File: src/rtl/lag_filter_mc.sv
// Multi-channel, time-multiplexed first-order lag filter: y += k*(x - y), k = coef/2^COEF_WIDTH.
// One shared multiplier serves CHANNELS accumulators; one sample is accepted every two cycles.
module lag_filter_mc #(
  parameter int WIDTH      = 24,
  parameter int COEF_WIDTH = 24,
  parameter int CHANNELS   = 4,
  parameter logic [COEF_WIDTH-1:0] COEF_INIT = COEF_WIDTH'(1),
  localparam int CH_W = (CHANNELS > 1) ? $clog2(CHANNELS) : 1
) (
  input  logic                    clk,
  input  logic                    rst,
  input  logic [COEF_WIDTH-1:0]   coef_i,
  input  logic                    coef_load,
  input  logic                    bypass,
  input  logic                    clear,
  input  logic                    in_valid,
  output logic                    in_ready,
  input  logic [CH_W-1:0]         in_ch,
  input  logic signed [WIDTH-1:0] data_i,
  output logic                    out_valid,
  output logic [CH_W-1:0]         out_ch,
  output logic signed [WIDTH-1:0] data_o,
  output logic                    ch_err
);

  localparam int AW = WIDTH + COEF_WIDTH;  // accumulator: y in the top WIDTH bits
  localparam int PW = AW + 2;              // coef (unsigned) times diff (WIDTH+1 signed)
  localparam int SW = AW + 3;              // acc + prod without wrap
  localparam logic [CH_W:0] CH_LIM = (CH_W + 1)'(CHANNELS);

  typedef enum logic {S_IDLE, S_CALC} state_t;

  state_t                  state;
  logic [COEF_WIDTH-1:0]   coef;
  logic signed [WIDTH-1:0] x_q;
  logic signed [WIDTH-1:0] y_q;
  logic [CH_W-1:0]         ch_q;
  logic                    ch_ok_q;
  logic signed [AW-1:0]    acc [CHANNELS];

  logic                    in_ok;
  logic signed [AW-1:0]    acc_cur;
  logic signed [WIDTH:0]   diff;
  logic signed [PW-1:0]    prod;
  logic signed [SW-1:0]    sum;
  logic signed [AW-1:0]    sum_sat;

  assign in_ready = (state == S_IDLE) && !rst;
  assign in_ok    = ({1'b0, in_ch} < CH_LIM);

  // NOTE: every signal written here gets a default first, so no path leaves it unassigned and no latch is inferred.
  always_comb begin
    acc_cur = '0;
    if (ch_ok_q) acc_cur = acc[ch_q];
    diff = {x_q[WIDTH-1], x_q} - {y_q[WIDTH-1], y_q};
    prod = $signed({1'b0, coef}) * diff;
    sum  = SW'(acc_cur) + SW'(prod);
    // In range when all bits above the accumulator sign bit agree with it.
    sum_sat = sum[AW-1:0];
    if (sum[SW-1:AW-1] != {(SW-AW+1){sum[SW-1]}}) begin
      sum_sat = sum[SW-1] ? {1'b1, {(AW-1){1'b0}}} : {1'b0, {(AW-1){1'b1}}};
    end
  end

  // NOTE: acc is reset and bulk-cleared in one cycle, so it must be built from flops rather than a RAM.
  always_ff @(posedge clk) begin
    if (rst) begin
      state     <= S_IDLE;
      coef      <= COEF_INIT;
      out_valid <= 1'b0;
      out_ch    <= '0;
      data_o    <= '0;
      ch_err    <= 1'b0;
      x_q       <= '0;
      y_q       <= '0;
      ch_q      <= '0;
      ch_ok_q   <= 1'b0;
      for (int c = 0; c < CHANNELS; c++) acc[c] <= '0;
    end else begin
      out_valid <= 1'b0;
      // A compute on this same edge still sees the old coef.
      if (coef_load) coef <= coef_i;
      if (clear) begin
        state  <= S_IDLE;
        ch_err <= 1'b0;
        for (int c = 0; c < CHANNELS; c++) acc[c] <= '0;
      end else begin
        case (state)
          S_IDLE: begin
            if (in_valid) begin
              x_q     <= data_i;
              ch_q    <= in_ch;
              ch_ok_q <= in_ok;
              y_q     <= in_ok ? acc[in_ch][AW-1:COEF_WIDTH] : '0;
              state   <= S_CALC;
            end
          end
          S_CALC: begin
            state <= S_IDLE;
            if (!ch_ok_q) begin
              ch_err <= 1'b1;
            end else begin
              out_valid <= 1'b1;
              out_ch    <= ch_q;
              if (bypass) begin
                // Load the state with x so leaving bypass causes no step.
                data_o     <= x_q;
                acc[ch_q]  <= {x_q, {COEF_WIDTH{1'b0}}};
              end else begin
                data_o     <= sum_sat[AW-1:COEF_WIDTH];
                acc[ch_q]  <= sum_sat;
              end
            end
          end
          default: state <= S_IDLE;
        endcase
      end
    end
  end

endmodule

File: config.mk
export PLATFORM = asap7
export DESIGN_NAME = lag_filter_mc
export DESIGN_NICKNAME = d
export VERILOG_FILES = /design/src/rtl/lag_filter_mc.sv
export SDC_FILE = /design/constraint.sdc
export NUM_CORES = 2
export LEC_CHECK = 0
export BUFFER_PORTS_ARGS = -buffer_cell BUFx4_ASAP7_75t_R
export CAP_MARGIN = 0
export CORE_MARGIN = 1
export CORE_UTILIZATION = 30
export CORNER = TC
export DETAILED_ROUTE_END_ITERATION = 12
export PLACE_DENSITY = 0.58
export SYNTH_ARGS = -nofsm -noshare
export SYNTH_HDL_FRONTEND = slang
export SYNTH_SLANG_ARGS = --single-unit
File: constraint.sdc
# times in ps, capacitances in fF
create_clock -name clk -period 1704 [get_ports clk]
set_input_delay 340.8 -clock clk [delete_from_list [all_inputs] [get_ports clk]]
set_output_delay 340.8 -clock clk [all_outputs]
set_load 1 [all_outputs]
==> summary.md <==
| Metric | Value |
|---|---|
| M2 wire length | `5380 µm` |
| Most frequent cells in the layout | `INVx1 (1226), NOR2x1 (555), FAx1 (545), DFFHQNx1 (295), NAND2x1 (283)` |
| Register area share after synthesis | `16.3%` |
| Post-Synthesis Cells | `4791` |
| Post-route setup TNS | `0 ps` |
| Synth Area per Inst | `0.112 µm²` |
| Share of cells above drive strength 1 | `26.3%` |
| Fin cells | `5117` |
| Largest net degree at the start of global routing | `81` |
| Post-Place Cells | `5058` |
| Total GRT Usage | `8.43%` |
| Crit path largest cell delay | `80 ps` |
| Maxcap violations | `0` |
| Post-DP HPWL | `10500 µm` |
| Final Cycle Share | `95.9%` |
| DR pass1 iterations | `4` |
| Root buffer cell | `BUFx8` |
| Vias per inst | `7.40` |
| FMAX | `612 MHz` |
| Layout Utilization | `31.4%` |
| Synth top area share | `20.8%` |
| Fillers | `8232` |
| Tmin final | `1635 ps` |
| CTS tree | `done` |
| Crit path required time | `1785 ps` |
| Max clock buf depth | `3` |
| Area leader, netlist | `FAx1` |
| Unrepaired setup endpoints after global routing | `false` |
| Boundary Pins | `85` |
| Synth unique cells | `47` |
| Max-slew violation count | `0` |
| Synth Net Count | `5392` |
| Die Ht | `44.2 µm` |
| Outcome | `finished clean` |
| Asr flop ratio synth | `0%` |
| Initial Utilization | `30.3%` |
| CTS Buf Count | `20` |
| Die X-Extent | `44.2 µm` |
| Clock skew after layout | `18.8 ps` |
| Synthesized area | `534 µm²` |
| RePlAce Congestion | `0.585` |
| Critical Path Start Type | `flop` |
| Most Frequent Cell on Critical Path | `FAx1` |
| First-pass GRT wire length | `20700 µm` |
| Clock Sinks | `298` |
| Setup CP Type | `reg2reg` |
| Buffers on Ports | `84` |
| Synth area leaders | `FAx1 (21%), DFFHQNx1 (16%), INVx1 (10%)` |
| Commonest register cell after synthesis | `DFFHQNx1` |
| DRT antenna net count | `0` |
| H-Tree Depth | `1` |
| Setup violations, final | `0` |
| Final antenna diode count | `0` |
| Cell Rows | `155` |
| Hold Path Class | `reg2reg` |
| #FFs+latches synth | `298` |
| Worst Setup End Kind | `flop` |
| Critical path's slowest cell | `DFFHQNx1` |
| Commonest non-fill, non-tap cell in the layout | `INVx1` |
| DRC Markers | `0` |
| Crit path DAT | `1716 ps` |
| Wire per inst | `2.70 µm` |
| M4 wire length | `1530 µm` |
| Vias in the first global route | `35200` |
| Drt total wl | `13800 µm` |
| Worst slew pin tran | `243 ps` |
| Area Overhead vs Synth | `3.47%` |
| Vias | `37900` |
| Initial DRC count | `829` |
| Critical path peak fanout | `22` |
| Die Area | `1950 µm²` |
| Clock latency on the worst-skew pair | `105 ps` |
| Core area | `1760 µm²` |
| Syn. warnings | `1` |
| Final hold vios | `0` |
| M3 wire length | `6680 µm` |
| GRT Residual Overflow | `0` |
| Reg clk slew, reported paths | `16 ps` |
| Rel. slew slack | `23.9%` |
| Fin nets | `5316` |
-- Yosys cell counts, types with 29 or more instances --
cell type and count:
OR2x2 96, XNOR2x2 185, INVx1 1231, DFFHQNx1 298
AND2x2 158, FAx1 545, OR3x1 108, BUFx2 273
NOR2x1 555, AND3x1 96, AO21x1 83, AO21x2 36
MAJx2 63, OA211x2 231, NAND2x1 283, OAI22x1 98
AO32x1 33, OAI21x1 29, XOR2x2 88, AO221x1 35
OA21x2 118
-- critical path, delay by kind of cell, from the launching register on --
| kind | cells | cell delay (ps) |
|---|---|---|
| simple gates | 8 | 229 |
| buf+inv | 10 | 218 |
| compound gates | 18 | 581 |
| xor+xnor | 1 | 31 |
| flops | 1 | 80 |
| fa+ha+maj | 10 | 449 |
-- area by class of cell --
class | count | area, µm² | share of cell area, %
multi-input cells | 2973 | 372 | 67.3
flip-flops and latches | 298 | 87.0 | 15.7
inverters | 1237 | 54.3 | 9.82
repair buffers | 185 | 18.0 | 3.26
well taps | 388 | 11.3 | 2.05
clock buffers | 29 | 8.21 | 1.49
clock inverters | 7 | 1.85 | 0.335
-- registers in the layout, summed over array words and instances, names as in the netlist, named ones only --
name and cells:
out_ch 2, ch_q 2, ch_err 1, coef 24, ch_ok_q 1, data_o 24
x_q 24, out_valid 1, y_q 24, acc 192, state 1
-- what timing repair did --
item,4_1_cts,5_1_grt
setup buffers,0,23
hold buffers,0,0
endpoints found under the setup margin,0,192
resized for setup,0,1
-- cell families (layout without fill, tap and decap cells) --
| family | after synthesis | after routing | synth area share, % |
|---|---|---|---|
| compound gates | 739 | 739 | 16.5 |
| xor+xnor | 280 | 280 | 8.43 |
| fa+ha+maj | 608 | 608 | 22.4 |
| buf+inv | 1520 | 1458 | 14.1 |
| flops | 298 | 298 | 16.3 |
| simple gates | 1346 | 1346 | 22.3 |
-- metal layers --
metal,part of all wire (%),track usage [%],vias to the layer above
M7,0,0,-
M6,0,0,0
M5,1.5,0.902,2
M4,11,1.83,122
M3,48,17.1,2394
M2,39,21.1,22100
M1,-,-,13300
-- worst paths after layout --
path	from	end	slack, ps	cells past startpoint
max	x_q[2]	acc[3][45]	69	47
min	acc[2][0]	acc[2][0]	53	1
max reg2reg	x_q[2]	acc[3][45]	69	47
min reg2reg	acc[2][0]	acc[2][0]	53	1
-- per-stage QoR --
step | setup WS [ps] | hold WS [ps] | area [µm²]
floorplan | 216 | 51.3 | 534
global placement | 36.9 | 52.5 | 541
detailed placement | 42.3 | 52.5 | 541
CTS | 20.4 | 52.8 | 551
global route | 10.9 | 53.2 | 553
finish | 69.4 | 52.5 | 553
Power is left out: the tool's default activity adds up to more than one toggle a clock period on the data nets, which glitch-free logic cannot reach.
